--- config.mk ---
export PLATFORM = ihp-sg13g2
export DESIGN_NAME = alu_cmd_driver
export DESIGN_NICKNAME = d
export VERILOG_FILES = /design/src/rtl/alu_pkg.sv /design/src/rtl/alu_serializer.sv /design/src/rtl/alu_cmd_driver.sv
export SDC_FILE = /design/constraint.sdc
export NUM_CORES = 1
export LEC_CHECK = 0
export ABC_CLOCK_PERIOD_IN_PS = 1650
export BUFFER_PORTS_ARGS = -buffer_cell sg13g2_buf_2
export CAP_MARGIN = 40
export CELL_PAD_IN_SITES_DETAIL_PLACEMENT = 0
export CELL_PAD_IN_SITES_GLOBAL_PLACEMENT = 1
export CORE_MARGIN = 30
export CORE_UTILIZATION = 43
export CTS_BUF_LIST = sg13g2_buf_16
export DETAILED_ROUTE_END_ITERATION = 6
export PLACE_DENSITY = 0.91
export SETUP_SLACK_MARGIN = 0.05
export SKIP_CTS_REPAIR_TIMING = 1
export SYNTH_ARGS = -nofsm -noshare
export SYNTH_HDL_FRONTEND = slang
export SYNTH_SLANG_ARGS = --single-unit
--- constraint.sdc ---
create_clock -name clk -period 1.65 [get_ports clk]
set_input_delay 0.33 -clock clk [delete_from_list [all_inputs] [get_ports clk]]
set_output_delay 0.33 -clock clk [all_outputs]
set_load 0.03 [all_outputs]
--- src/rtl/alu_pkg.sv ---
// Shared types and defaults for the simple_alu command driver and its serializer.
package alu_pkg;

    localparam int unsigned ALU_DATA_WIDTH   = 8;
    localparam int unsigned ALU_OPCODE_WIDTH = 3;

    typedef enum logic [2:0] {
        OP_NOP = 3'b000,
        OP_ADD = 3'b001,
        OP_SUB = 3'b010,
        OP_AND = 3'b011,
        OP_OR  = 3'b100,
        OP_XOR = 3'b101,
        OP_SHL = 3'b110,
        OP_SHR = 3'b111
    } alu_op_e;

    typedef enum logic [2:0] {
        ALU_RST,
        IDLE,
        SEND,
        WAIT,
        RESP
    } drv_state_e;

    typedef struct packed {
        logic [ALU_DATA_WIDTH-1:0] result;
        logic                      overflow;
        logic                      timeout;
    } rsp_t;

endpackage

--- src/rtl/alu_serializer.sv ---
// Shifts a latched command out as an LSB-first opcode frame with A, then B, on the data bus.
module alu_serializer
    import alu_pkg::*;
#(
    parameter int unsigned DATA_WIDTH   = ALU_DATA_WIDTH,
    parameter int unsigned OPCODE_WIDTH = ALU_OPCODE_WIDTH
) (
    input  logic                    clk,
    input  logic                    rst,
    input  logic                    start,
    input  logic [OPCODE_WIDTH-1:0] op_in,
    input  logic [DATA_WIDTH-1:0]   a_in,
    input  logic [DATA_WIDTH-1:0]   b_in,
    output logic                    opcode_valid,
    output logic                    opcode,
    output logic [DATA_WIDTH-1:0]   data,
    output logic                    last_bit
);

    localparam int unsigned CNT_W = (OPCODE_WIDTH > 1) ? $clog2(OPCODE_WIDTH) : 1;
    localparam logic [CNT_W-1:0] LAST_IDX = CNT_W'(OPCODE_WIDTH - 1);

    logic [CNT_W-1:0]        bit_cnt;
    logic [OPCODE_WIDTH-1:0] op_sr;
    logic [DATA_WIDTH-1:0]   b_q;

    assign last_bit = opcode_valid && (bit_cnt == LAST_IDX);

    // Bit 0 and operand A are loaded on the start edge so the frame begins the next cycle.
    always_ff @(posedge clk or posedge rst) begin
        if (rst) begin
            opcode_valid <= 1'b0;
            opcode       <= 1'b0;
            data         <= '0;
            bit_cnt      <= '0;
            op_sr        <= '0;
            b_q          <= '0;
        end else if (start) begin
            opcode_valid <= 1'b1;
            opcode       <= op_in[0];
            op_sr        <= op_in >> 1;
            data         <= a_in;
            b_q          <= b_in;
            bit_cnt      <= '0;
        end else if (opcode_valid) begin
            if (bit_cnt == LAST_IDX) begin
                opcode_valid <= 1'b0;
                opcode       <= 1'b0;
                data         <= '0;
                bit_cnt      <= '0;
            end else begin
                opcode  <= op_sr[0];
                op_sr   <= op_sr >> 1;
                data    <= (bit_cnt == '0) ? b_q : '0;
                bit_cnt <= bit_cnt + 1'b1;
            end
        end
    end

endmodule

--- src/rtl/alu_cmd_driver.sv ---
// Initiator for the simple_alu serial-opcode interface: ALU reset, command serialization,
// done/timeout wait and single-cycle response.
module alu_cmd_driver
    import alu_pkg::*;
#(
    parameter int unsigned DATA_WIDTH     = ALU_DATA_WIDTH,
    parameter int unsigned OPCODE_WIDTH   = ALU_OPCODE_WIDTH,
    parameter int unsigned ALU_RST_CYCLES = 4,
    parameter int unsigned TIMEOUT        = 16
) (
    input  logic                    clk,
    input  logic                    reset,
    input  logic                    cmd_valid,
    output logic                    cmd_ready,
    input  logic [OPCODE_WIDTH-1:0] cmd_opcode,
    input  logic [DATA_WIDTH-1:0]   cmd_a,
    input  logic [DATA_WIDTH-1:0]   cmd_b,
    output logic                    alu_reset_n,
    output logic                    opcode_valid,
    output logic                    opcode,
    output logic [DATA_WIDTH-1:0]   data,
    input  logic                    done,
    input  logic [DATA_WIDTH-1:0]   result,
    input  logic                    overflow,
    output logic                    rsp_valid,
    output logic [DATA_WIDTH-1:0]   rsp_result,
    output logic                    rsp_overflow,
    output logic                    rsp_timeout,
    output logic                    busy
);

    localparam int unsigned RST_CW  = $clog2(ALU_RST_CYCLES + 1);
    localparam int unsigned WAIT_CW = $clog2(TIMEOUT + 1);

    drv_state_e             state, state_d;
    logic [RST_CW-1:0]      rst_cnt, rst_cnt_d;
    logic [WAIT_CW-1:0]     wait_cnt, wait_cnt_d;
    logic                   cmd_ready_d, busy_d, alu_reset_n_d;
    logic                   rsp_valid_d, rsp_overflow_d, rsp_timeout_d;
    logic [DATA_WIDTH-1:0]  rsp_result_d;
    logic                   start, last_bit;

    alu_serializer #(
        .DATA_WIDTH   (DATA_WIDTH),
        .OPCODE_WIDTH (OPCODE_WIDTH)
    ) u_serializer (
        .clk          (clk),
        .rst          (reset),
        .start        (start),
        .op_in        (cmd_opcode),
        .a_in         (cmd_a),
        .b_in         (cmd_b),
        .opcode_valid (opcode_valid),
        .opcode       (opcode),
        .data         (data),
        .last_bit     (last_bit)
    );

    always_comb begin
        state_d        = state;
        rst_cnt_d      = rst_cnt;
        wait_cnt_d     = wait_cnt;
        cmd_ready_d    = 1'b0;
        busy_d         = busy;
        alu_reset_n_d  = alu_reset_n;
        rsp_valid_d    = 1'b0;
        rsp_result_d   = rsp_result;
        rsp_overflow_d = rsp_overflow;
        rsp_timeout_d  = rsp_timeout;
        start          = 1'b0;
        case (state)
            ALU_RST: begin
                if (rst_cnt == RST_CW'(ALU_RST_CYCLES)) begin
                    state_d       = IDLE;
                    alu_reset_n_d = 1'b1;
                    rst_cnt_d     = '0;
                end else begin
                    rst_cnt_d = rst_cnt + 1'b1;
                end
            end
            IDLE: begin
                busy_d      = 1'b0;
                cmd_ready_d = 1'b1;
                // cmd_ready is registered, so it is the accept qualifier seen by the source.
                if (cmd_valid && cmd_ready) begin
                    start       = 1'b1;
                    state_d     = SEND;
                    busy_d      = 1'b1;
                    cmd_ready_d = 1'b0;
                end
            end
            SEND: begin
                if (last_bit) begin
                    state_d    = WAIT;
                    wait_cnt_d = WAIT_CW'(1);
                end
            end
            WAIT: begin
                // done takes priority over an expiring count in the same cycle.
                if (done) begin
                    state_d        = RESP;
                    rsp_valid_d    = 1'b1;
                    rsp_result_d   = result;
                    rsp_overflow_d = overflow;
                    rsp_timeout_d  = 1'b0;
                end else if (wait_cnt == WAIT_CW'(TIMEOUT)) begin
                    state_d        = RESP;
                    rsp_valid_d    = 1'b1;
                    rsp_result_d   = '0;
                    rsp_overflow_d = 1'b0;
                    rsp_timeout_d  = 1'b1;
                end else begin
                    wait_cnt_d = wait_cnt + 1'b1;
                end
            end
            RESP: begin
                state_d    = IDLE;
                busy_d     = 1'b0;
                wait_cnt_d = '0;
            end
            default: begin
                state_d = ALU_RST;
            end
        endcase
    end

    always_ff @(posedge clk or posedge reset) begin
        if (reset) begin
            state        <= ALU_RST;
            rst_cnt      <= '0;
            wait_cnt     <= '0;
            cmd_ready    <= 1'b0;
            busy         <= 1'b0;
            alu_reset_n  <= 1'b0;
            rsp_valid    <= 1'b0;
            rsp_result   <= '0;
            rsp_overflow <= 1'b0;
            rsp_timeout  <= 1'b0;
        end else begin
            state        <= state_d;
            rst_cnt      <= rst_cnt_d;
            wait_cnt     <= wait_cnt_d;
            cmd_ready    <= cmd_ready_d;
            busy         <= busy_d;
            alu_reset_n  <= alu_reset_n_d;
            rsp_valid    <= rsp_valid_d;
            rsp_result   <= rsp_result_d;
            rsp_overflow <= rsp_overflow_d;
            rsp_timeout  <= rsp_timeout_d;
        end
    end

endmodule

### Word-level counts from Yosys, hierarchy flattened

Cells that the tools add are included.

* register bits: 48
* output and inout bits: 24

* add/subtract/negate cells: 3
* equal/unequal tests: 14
* mux-type cells: 41
* reduce and logical (&&, ||, !) cells: 13

Operators with widths (count)
* $mux W8: 6
* $mux W3: 9
* $mux W1: 17
* $mux W5: 3
* $pmux W3 S5: 1
* $pmux W5 S3: 1
* $ne A2 B2 Y1 const B: 6
* $reduce_and A4 Y1: 2
* $eq A3 B2 Y1 const B: 2
* $eq A3 B3 Y1 const B: 2
* $mux W2: 3
* $reduce_and A2 Y1: 3
* $reduce_bool A2 Y1: 3
* $add A5 B1 Y5 const B: 1
* $eq A5 B5 Y1 const B: 1
* $add A3 B1 Y3 const B: 1
* $eq A3 B1 Y1 const B: 1
* $logic_not A3 Y1: 1
* $ne A3 B3 Y1 const B: 1
* $reduce_bool A3 Y1: 1
* $add A2 B1 Y2 const B: 1
* $eq A2 B2 Y1 const B: 1
* $logic_and A1 B1 Y1: 2
* $logic_not A2 Y1: 1
* $pmux W1 S2: 1

### Logic depth before layout (Yosys ltp)

Gate-level depths: netlist of run 1.

* depth in word-level cells: 5
* gate-level depth with buffers: 5
* mapped depth without buffers: 4

### Cells and area by module

Synthesis of run 1 repeated with hierarchy kept, for this count alone.

* cell total of the unflattened synthesis: 224
* area, all modules: 3993.0 µm²

Modules (own cells, without submodules)
* alu_cmd_driver: times used 1, cells each 129, area each 2264.3 µm²
* alu_serializer: times used 1, cells each 95, area each 1728.7 µm²

### Worst setup path before layout of run 1

OpenSTA, ideal clock, no wires.

* path kind: input to register
* from: input port cmd_valid
* to: register u_serializer.b_q[0]
* arrival: 0.811 ns
* path slack: 0.721 ns
* stages on the path: 5
* cells stage by stage: nand2_1 -> nor2b_2 -> nand2_2 -> buf_8 -> mux2_1

* word-level cells in the longest chain between the ends: 3

RTL lines
* start: declaration: line alu_cmd_driver.sv:13 `input logic cmd_valid,`
* $logic_and A1 B1 Y1: line alu_cmd_driver.sv:85 `if (cmd_valid && cmd_ready) begin`
* $mux W1: line alu_cmd_driver.sv:85
* $mux W1: line alu_cmd_driver.sv:71 `case (state)`
* end signal: assignment: line alu_serializer.sv:43 `b_q <= b_in;`
* end: declaration: line alu_serializer.sv:25 `logic [DATA_WIDTH-1:0] b_q;`

Every way passes these cells.
A chain may end at the register's enable or synchronous reset.

### Worst setup path in the final report of run 1

* from: register state[2]
* to: register u_serializer.data[0]

* word-level cells in the longest chain between the ends: 3
* elaborated cells between the ends (all ways): 4
* those cells by class: eq/ne (1); mux (2); reduce/logical (1)

RTL lines
* start: declaration: line alu_cmd_driver.sv:35 `drv_state_e state, state_d;`
* start signal: assignment: line alu_cmd_driver.sv:140 `state <= state_d;`
* $eq A3 B1 Y1 *: line alu_cmd_driver.sv:71
* $mux W1 *: line alu_cmd_driver.sv:71
* $mux W8 or $reduce_bool A2 Y1 (tied branches)
* end signal: assignment: line alu_serializer.sv:42 `data <= a_in;`
* end signal: assignment: line alu_serializer.sv:54 `data <= (bit_cnt == '0) ? b_q : '0;`
* end: declaration: line alu_serializer.sv:16 `output logic [DATA_WIDTH-1:0] data,`

Mark *: on every way between the ends. The rest lies on a longest branch, timed or not.

==> results.sh, run 1 <==
export IMPL_status="finished, final reports clean"
export IMPL_drt_wirelength_per_cell_um=25.8
export IMPL_htree_levels=3
export IMPL_fin_nets=319
export IMPL_clock_skew_ns=0.00203
export IMPL_cts_root_buf="buf_16"
export IMPL_crit_top_cell="buf_1"
export IMPL_drive_above_1_share_pct=25.5
export IMPL_cp_arrival_ns=1.26
export IMPL_setup_violations=0
export IMPL_syn_area_per_cell_um2=19.1
export IMPL_initial_utilization_pct=43.8
export IMPL_n_tap_cell=0
export IMPL_cp_slowest_stage_delay_ns=0.21
export IMPL_routedLengthmetal2_um=3940
export IMPL_drv_fanout=0
export IMPL_chipWidth_um=156
export IMPL_rows=25
export IMPL_finalWirelength_um=7380
export IMPL_wl_metal4_um=83
export IMPL_hold_viol=0
export IMPL_worstSetupStartpoint="state[2]"
export IMPL_finalMaxSlewViolations=0
export IMPL_crit_type="reg2reg"
export IMPL_drtPass1Iterations=4
export IMPL_worstMarginPinSlew_ns=0.228
export IMPL_num_vias=1645
export IMPL_power_density_nw_per_um2=978
export IMPL_overflow=0
export IMPL_syn_inst=207
export IMPL_swShare_pct=25.0
export IMPL_p_switching_mw=1.21
export IMPL_grt_use_total_pct=4.35
export IMPL_ir_drop_uv=5230
export IMPL_crit_path_cell_trace="buf_1 -> nor2_2 -> nor2b_2 -> nand2_2 -> buf_1 -> mux2_1"
export IMPL_power_leakage_nw=291
export IMPL_nFillCells=493
export IMPL_period_needed_ns=1.21
export IMPL_io_pins=56
export IMPL_clockBufferDepth=2
export IMPL_wl_metal3_um=3360
export IMPL_tritoncts="done"
export IMPL_finalSetupTns_ns=0
export IMPL_power_internal_mw=3.61
export IMPL_synth_warnings=1
export IMPL_critPathMaxFanout=8
export IMPL_endpoint_kind="register"
export IMPL_die_area_um2=24300
export IMPL_max_slew_margin_rel_pct=90.9
export IMPL_finalWeightedCongestion=0.528
export IMPL_drcViolationCount=0
export IMPL_synth_top_cell_area_share_pct=58.2
export IMPL_power_frac_clock_pct=23.2
export IMPL_initialDrtViolationCount=81
export IMPL_synth_most_common_cell="dfrbpq_1"
export IMPL_post_route_period_util_pct=73.5
export IMPL_yosysTopAreaCell="dfrbpq_1"
export IMPL_vias_per_cell=5.75
export IMPL_p_comb_share_pct=25.2
export IMPL_area_growth_pct=24.6
export IMPL_synth_area_top_cells="dfrbpq_1 (58%), mux2_1 (8.7%), o21ai_1 (5.3%)"
export IMPL_die_h_um=156
export IMPL_ant_nets=0
export IMPL_synth_seq_cells=47
export IMPL_first_global_vias=1774
export IMPL_grt_max_degree=9
export IMPL_synth_net_count=239
export IMPL_portBuffers=55
export IMPL_clk_pin_slew_worst_paths_ns=0.02
export IMPL_p_total_mw=4.82
export IMPL_drv_cap=0
export IMPL_critical_path_top_delay_family="simple AND/OR/NAND/NOR gates"
export IMPL_rsz0062_at_grt="false"
export IMPL_yosys_cell_types_count=30
export IMPL_synthTopCellsByCount="dfrbpq_1 (47), o21ai_1 (23), inv_1 (19), mux2_1 (19), nand2_1 (16)"
export IMPL_crit_buf_inv=2
export IMPL_p_seq_share_pct=51.6
export IMPL_reg2reg_slack_ns=0.44
export IMPL_synth_main_ff_cell="dfrbpq_1"
export IMPL_hp_start="alu_reset_n"
export IMPL_grt_pass1_wl_um=11400
export IMPL_hold_path_class="reg2reg"
export IMPL_insertion_delay_ns=0.16
export IMPL_cp_start_kind="register"
export IMPL_clock_sinks=47
export IMPL_syn_area_um2=3960
export IMPL_core_area_um2=9030
export IMPL_cts_buffers_inserted=9
export IMPL_place_hpwl_um=6020
export IMPL_worstPathRequired_ns=1.69
export IMPL_fmax_ghz=0.824
export IMPL_antenna_found_initial=0
export IMPL_ys_seq_area_share_pct=58.2
export IMPL_crit_slowest_cell="buf_1"
export IMPL_r2r_start="state[2]"
export IMPL_n_antenna_cell=0
==> final cells by class <==
cell class                      instances  area (µm²)  share of cell area (%)
Multi-Input combinational cell        136        1470                    29.9
Clock buffer                            9         408                    8.28
Inverter                               19         103                    2.10
Clock inverter                          1        5.44                   0.110
Timing Repair Buffer                   74         637                    12.9
Sequential cell                        47        2300                    46.7
==> flip-flops by register name, summed over array words and instances, names as in the netlist, 2 cells and up <==
name / count
wait_cnt: 5
u_serializer.b_q: 8
rst_cnt: 3
state: 3
rsp_result: 8
u_serializer.data: 8
u_serializer.bit_cnt: 2
u_serializer.op_sr: 2
==> stage by stage <==
step / hold slack, ns / utilization, % / std cells / instance area [µm²] / setup slack [ns]
2_1_floorplan: 0.276 / - / 207 / 3960 / 0.291
3_3_place_gp: 0.276 / 50.0 / 276 / 4510 / 0.417
3_5_place_dp: 0.279 / 50.0 / 276 / 4510 / 0.383
4_1_cts: 0.284 / 54.6 / 286 / 4930 / 0.421
5_1_grt: 0.300 / 54.6 / 286 / 4930 / 0.355
6_report: 0.281 / 54.6 / 286 / 4930 / 0.436
==> final timing paths <==
kind / endpoint / cells after the start
worst min-delay path: alu_reset_n / 1
worst min register to register: alu_reset_n / 1
worst max-delay path: u_serializer.data[0] / 6
max in group asynchronous: u_serializer.data[4] / 4
worst max register to register: u_serializer.data[0] / 6
min in group asynchronous: rsp_result[3] / 2
==> layer usage <==
metal / up-vias / share of wire (%) / GRT usage (%)
Metal5: - / 0 / 0
Metal4: 0 / 1.1 / 0
Metal3: 20 / 45 / 7.18
Metal2: 716 / 53 / 10.6
Metal1: 909 / - / -
==> cell usage in the layout, fill, tap and decap left out, drive strengths merged, types with 5 or more instances in the layout <==
cell type	instances
a21o	9
nor3	5
nor2	11
o21ai	23
a21oi	10
dfrbpq	47
and2	5
nand2	17
nand2b	5
inv	20
nor2b	14
mux2	20
buf	83
==> logic make-up (layout without fill, tap and decap cells) <==
kind of cell	after synthesis	in the layout	share of synthesized area (%)
flops	47	47	58.2
xor+xnor	1	1	0.367
mux	20	20	9.22
buf+inv	24	103	4.59
compound gates	44	44	11.1
simple gates	71	71	16.5
==> power groups by stage <==
stage	Clock, mW	Combinational [mW]	Sequential [mW]
2_1_floorplan	0	0.643	2.68
3_3_place_gp	0	1.21	2.49
3_5_place_dp	0	1.23	2.50
4_1_cts	1.14	1.24	2.49
5_1_grt	1.18	1.33	2.54
6_report	1.12	1.21	2.49
Note: power is estimated with default switching activity, not from simulation.
==> run 2, diff against run 1 <==
Settings changed: ABC_AREA set to 1, ABC_CLOCK_PERIOD_IN_PS 1650 to 1300, CORE_UTILIZATION 43 to 42.
Clock period 1.65 ns to 1.3 ns, I/O delays scaled along.
==> run 2 against run 1 <==
  * Power increased by 26%
  * Count of clock-buffer cells in the layout stayed put
  * Final cell count grew 24%
  * Non-clock buffer count is 2 higher
  * Critical path type unchanged
  * Highest routed layer unchanged
  * Cell area is 3.9% higher
  * Register-to-register slack worse by 0.25 ns
  * Synthesized cell count up 33%
  * Largest cell class unchanged
  * Sequential power increased by 22%
  * Flip-flop and latch count is the same
  * First-iteration DRC count decreased by 16%
  * Clock skew grew 0.0012 ns
  * Worst setup slack lost 0.25 ns
==> results.sh, run 2 <==
export IMPL_finalWeightedCongestion=0.529
export IMPL_p_total_mw=6.06
export IMPL_cp_arrival_ns=1.14
export IMPL_cp_start_kind="register"
export IMPL_die_area_um2=25400
export IMPL_hold_path_class="in2reg"
export IMPL_power_leakage_nw=316
export IMPL_drtPass1Iterations=4
export IMPL_crit_top_cell="buf_1"
export IMPL_fmax_ghz=0.895
export IMPL_drv_fanout=0
export IMPL_reg_largest_list="rsp_result x8, u_serializer.b_q x8, u_serializer.data x8"
export IMPL_syn_area_per_cell_um2=15.0
export IMPL_worstPathRequired_ns=1.33
export IMPL_finalMaxSlewViolations=0
export IMPL_synth_top_cell_area_share_pct=55.6
export IMPL_finalWirelength_um=8370
export IMPL_p_switching_mw=1.69
export IMPL_die_h_um=159
export IMPL_chipWidth_um=159
export IMPL_n_tap_cell=0
export IMPL_rsz0062_at_grt="false"
export IMPL_clock_skew_ns=0.00319
export IMPL_ant_nets=0
export IMPL_grt_pass1_wl_um=12900
export IMPL_initial_utilization_pct=42.6
export IMPL_mostFrequentLayoutCell="nand2_1"
export IMPL_antenna_found_initial=0
export IMPL_synthTopCellsByCount="nand2_1 (82), dfrbpq_1 (47), inv_1 (41), o21ai_1 (33), nor2_1 (18)"
export IMPL_hold_viol=0
export IMPL_clock_sinks=47
export IMPL_yosys_cell_types_count=21
export IMPL_ir_drop_uv=21000
export IMPL_crit_slowest_cell="dfrbpq_1"
export IMPL_core_area_um2=9720
export IMPL_p_seq_share_pct=50.0
export IMPL_fin_hold_ws_ns=0.263
export IMPL_drv_cap=0
export IMPL_status="finished, final reports clean"
export IMPL_clockBufferDepth=2
export IMPL_cts_buffers_inserted=9
export IMPL_endpoint_kind="register"
export IMPL_worstMarginPinSlew_ns=0.294
export IMPL_p_comb_share_pct=26.3
export IMPL_rows=26
export IMPL_critPathMaxFanout=8
export IMPL_power_frac_clock_pct=23.7
export IMPL_post_route_period_util_pct=85.9
export IMPL_power_density_nw_per_um2=1180
export IMPL_drcViolationCount=0
export IMPL_stdcell_count=356
export IMPL_area_growth_pct=23.5
export IMPL_initialDrtViolationCount=68
export IMPL_synth_most_common_cell="nand2_1"
export IMPL_synth_warnings=1
export IMPL_swShare_pct=27.9
export IMPL_placedCellCount=346
export IMPL_first_global_vias=2076
export IMPL_finalSetupTns_ns=0
export IMPL_final_setup_worst_slack_ns=0.183
export IMPL_drive_above_1_share_pct=23.3
export IMPL_portBuffers=55
export IMPL_crit_path_cell_trace="nand3_1 -> nor2_2 -> buf_1 -> buf_1 -> nand2_1 -> o21ai_1"
export IMPL_fin_nets=389
export IMPL_final_cell_mix="nand2_1 (82), buf_2 (59), dfrbpq_1 (47)"
export IMPL_tritoncts="done"
export IMPL_crit_type="reg2reg"
export IMPL_insertion_delay_ns=0.16
export IMPL_synth_seq_cells=47
export IMPL_place_hpwl_um=6580
export IMPL_ys_seq_area_share_pct=55.6
export IMPL_synth_main_ff_cell="dfrbpq_1"
export IMPL_period_needed_ns=1.12
export IMPL_clk_pin_slew_worst_paths_ns=0.02
export IMPL_place_ws_ns=0.198
export IMPL_syn_area_um2=4140
export IMPL_num_vias=1892
export IMPL_vias_per_cell=5.31
export IMPL_synth_net_count=308
export IMPL_yosysTopAreaCell="dfrbpq_1"
export IMPL_power_internal_mw=4.37
export IMPL_max_slew_margin_rel_pct=88.3
export IMPL_n_antenna_cell=0
export IMPL_drt_wirelength_per_cell_um=23.5
export IMPL_syn_inst=276
export IMPL_grt_max_degree=9
export IMPL_cp_slowest_stage_delay_ns=0.24
export IMPL_overflow=0
export IMPL_cts_root_buf="buf_16"
export IMPL_setup_violations=0
export IMPL_grt_use_total_pct=4.55
export IMPL_io_pins=56
export IMPL_htree_levels=3
export IMPL_synth_area_top_cells="dfrbpq_1 (56%), nand2_1 (14%), o21ai_1 (7.2%)"
## run 2: cell count changes in the layout (fill, tap and decap cells not counted), sizes merged, moves of 9 or more
cell,previous run,this run
mux2,20,1
nor2b,14,4
nand3,4,16
nand2,17,87
nor2,11,21
o21ai,23,33
a21o,9,0
inv,20,46
## run 2: cell families (layout without fill, tap and decap cells)
logic type | Yosys count | in the layout | share of synthesized area, %
flip-flops | 47 | 47 | 55.6
AND/OR/NAND/NOR | 135 | 135 | 25.6
multiplexers | 1 | 1 | 0.438
buffers and inverters | 51 | 131 | 9.06
AO/OA/AOI/OAI | 42 | 42 | 9.37
## run 2: critical path: cells and delay by family, from the launching register on
kind / cells / cell delay [ns]
AND/OR/NAND/NOR: 3 / 0.38
flip-flops: 1 / 0.24
buffers and inverters: 2 / 0.31
AO/OA/AOI/OAI: 1 / 0.05
## run 2: metrics by stage
step	area, µm²	util (%)
floorplan	4150	-
global placement	4700	48.4
detailed placement	4700	48.4
CTS	5120	52.7
global route	5120	52.7
finish	5120	52.7
## run 2: worst paths after layout
kind	start	endpoint	slack, ns	cells past startpoint
worst max-delay path	state[0]	u_serializer.b_q[0]	0.18	6
worst min-delay path	cmd_b[3]	u_serializer.b_q[3]	0.26	3
worst max register to register	state[0]	u_serializer.b_q[0]	0.18	6
worst min register to register	alu_reset_n	alu_reset_n	0.28	2
max in group asynchronous	reset	rst_cnt[1]	0.56	4
min in group asynchronous	reset	rsp_result[0]	0.36	2
## run 2: final cells by class
class                   count  area (µm²)
repair buffers             76         675
multi-input cells         178        1470
fillers                   568        4600
inverters                  45         261
clock buffers               9         408
clock inverters             1        5.44
flip-flops and latches     47        2300
## run 2: per-layer routing
metal	vias to the layer above	wire [µm]	track usage, %	share of wire (%)
Metal1	1060	-	-	-
Metal2	809	4300	10.5	51
Metal3	23	3930	7.97	47
Metal4	0	139	0	1.7
Metal5	-	0	0	0
## run 2: power groups by stage
| stage | Combinational (mW) | Sequential, mW | Clock, mW |
|---|---|---|---|
| global placement | 1.58 | 3.03 | 0 |
| global route | 1.78 | 3.08 | 1.51 |
| floorplan | 0.859 | 3.25 | 0 |
| finish | 1.59 | 3.03 | 1.44 |
| detailed placement | 1.62 | 3.04 | 0 |
| CTS | 1.62 | 3.03 | 1.46 |
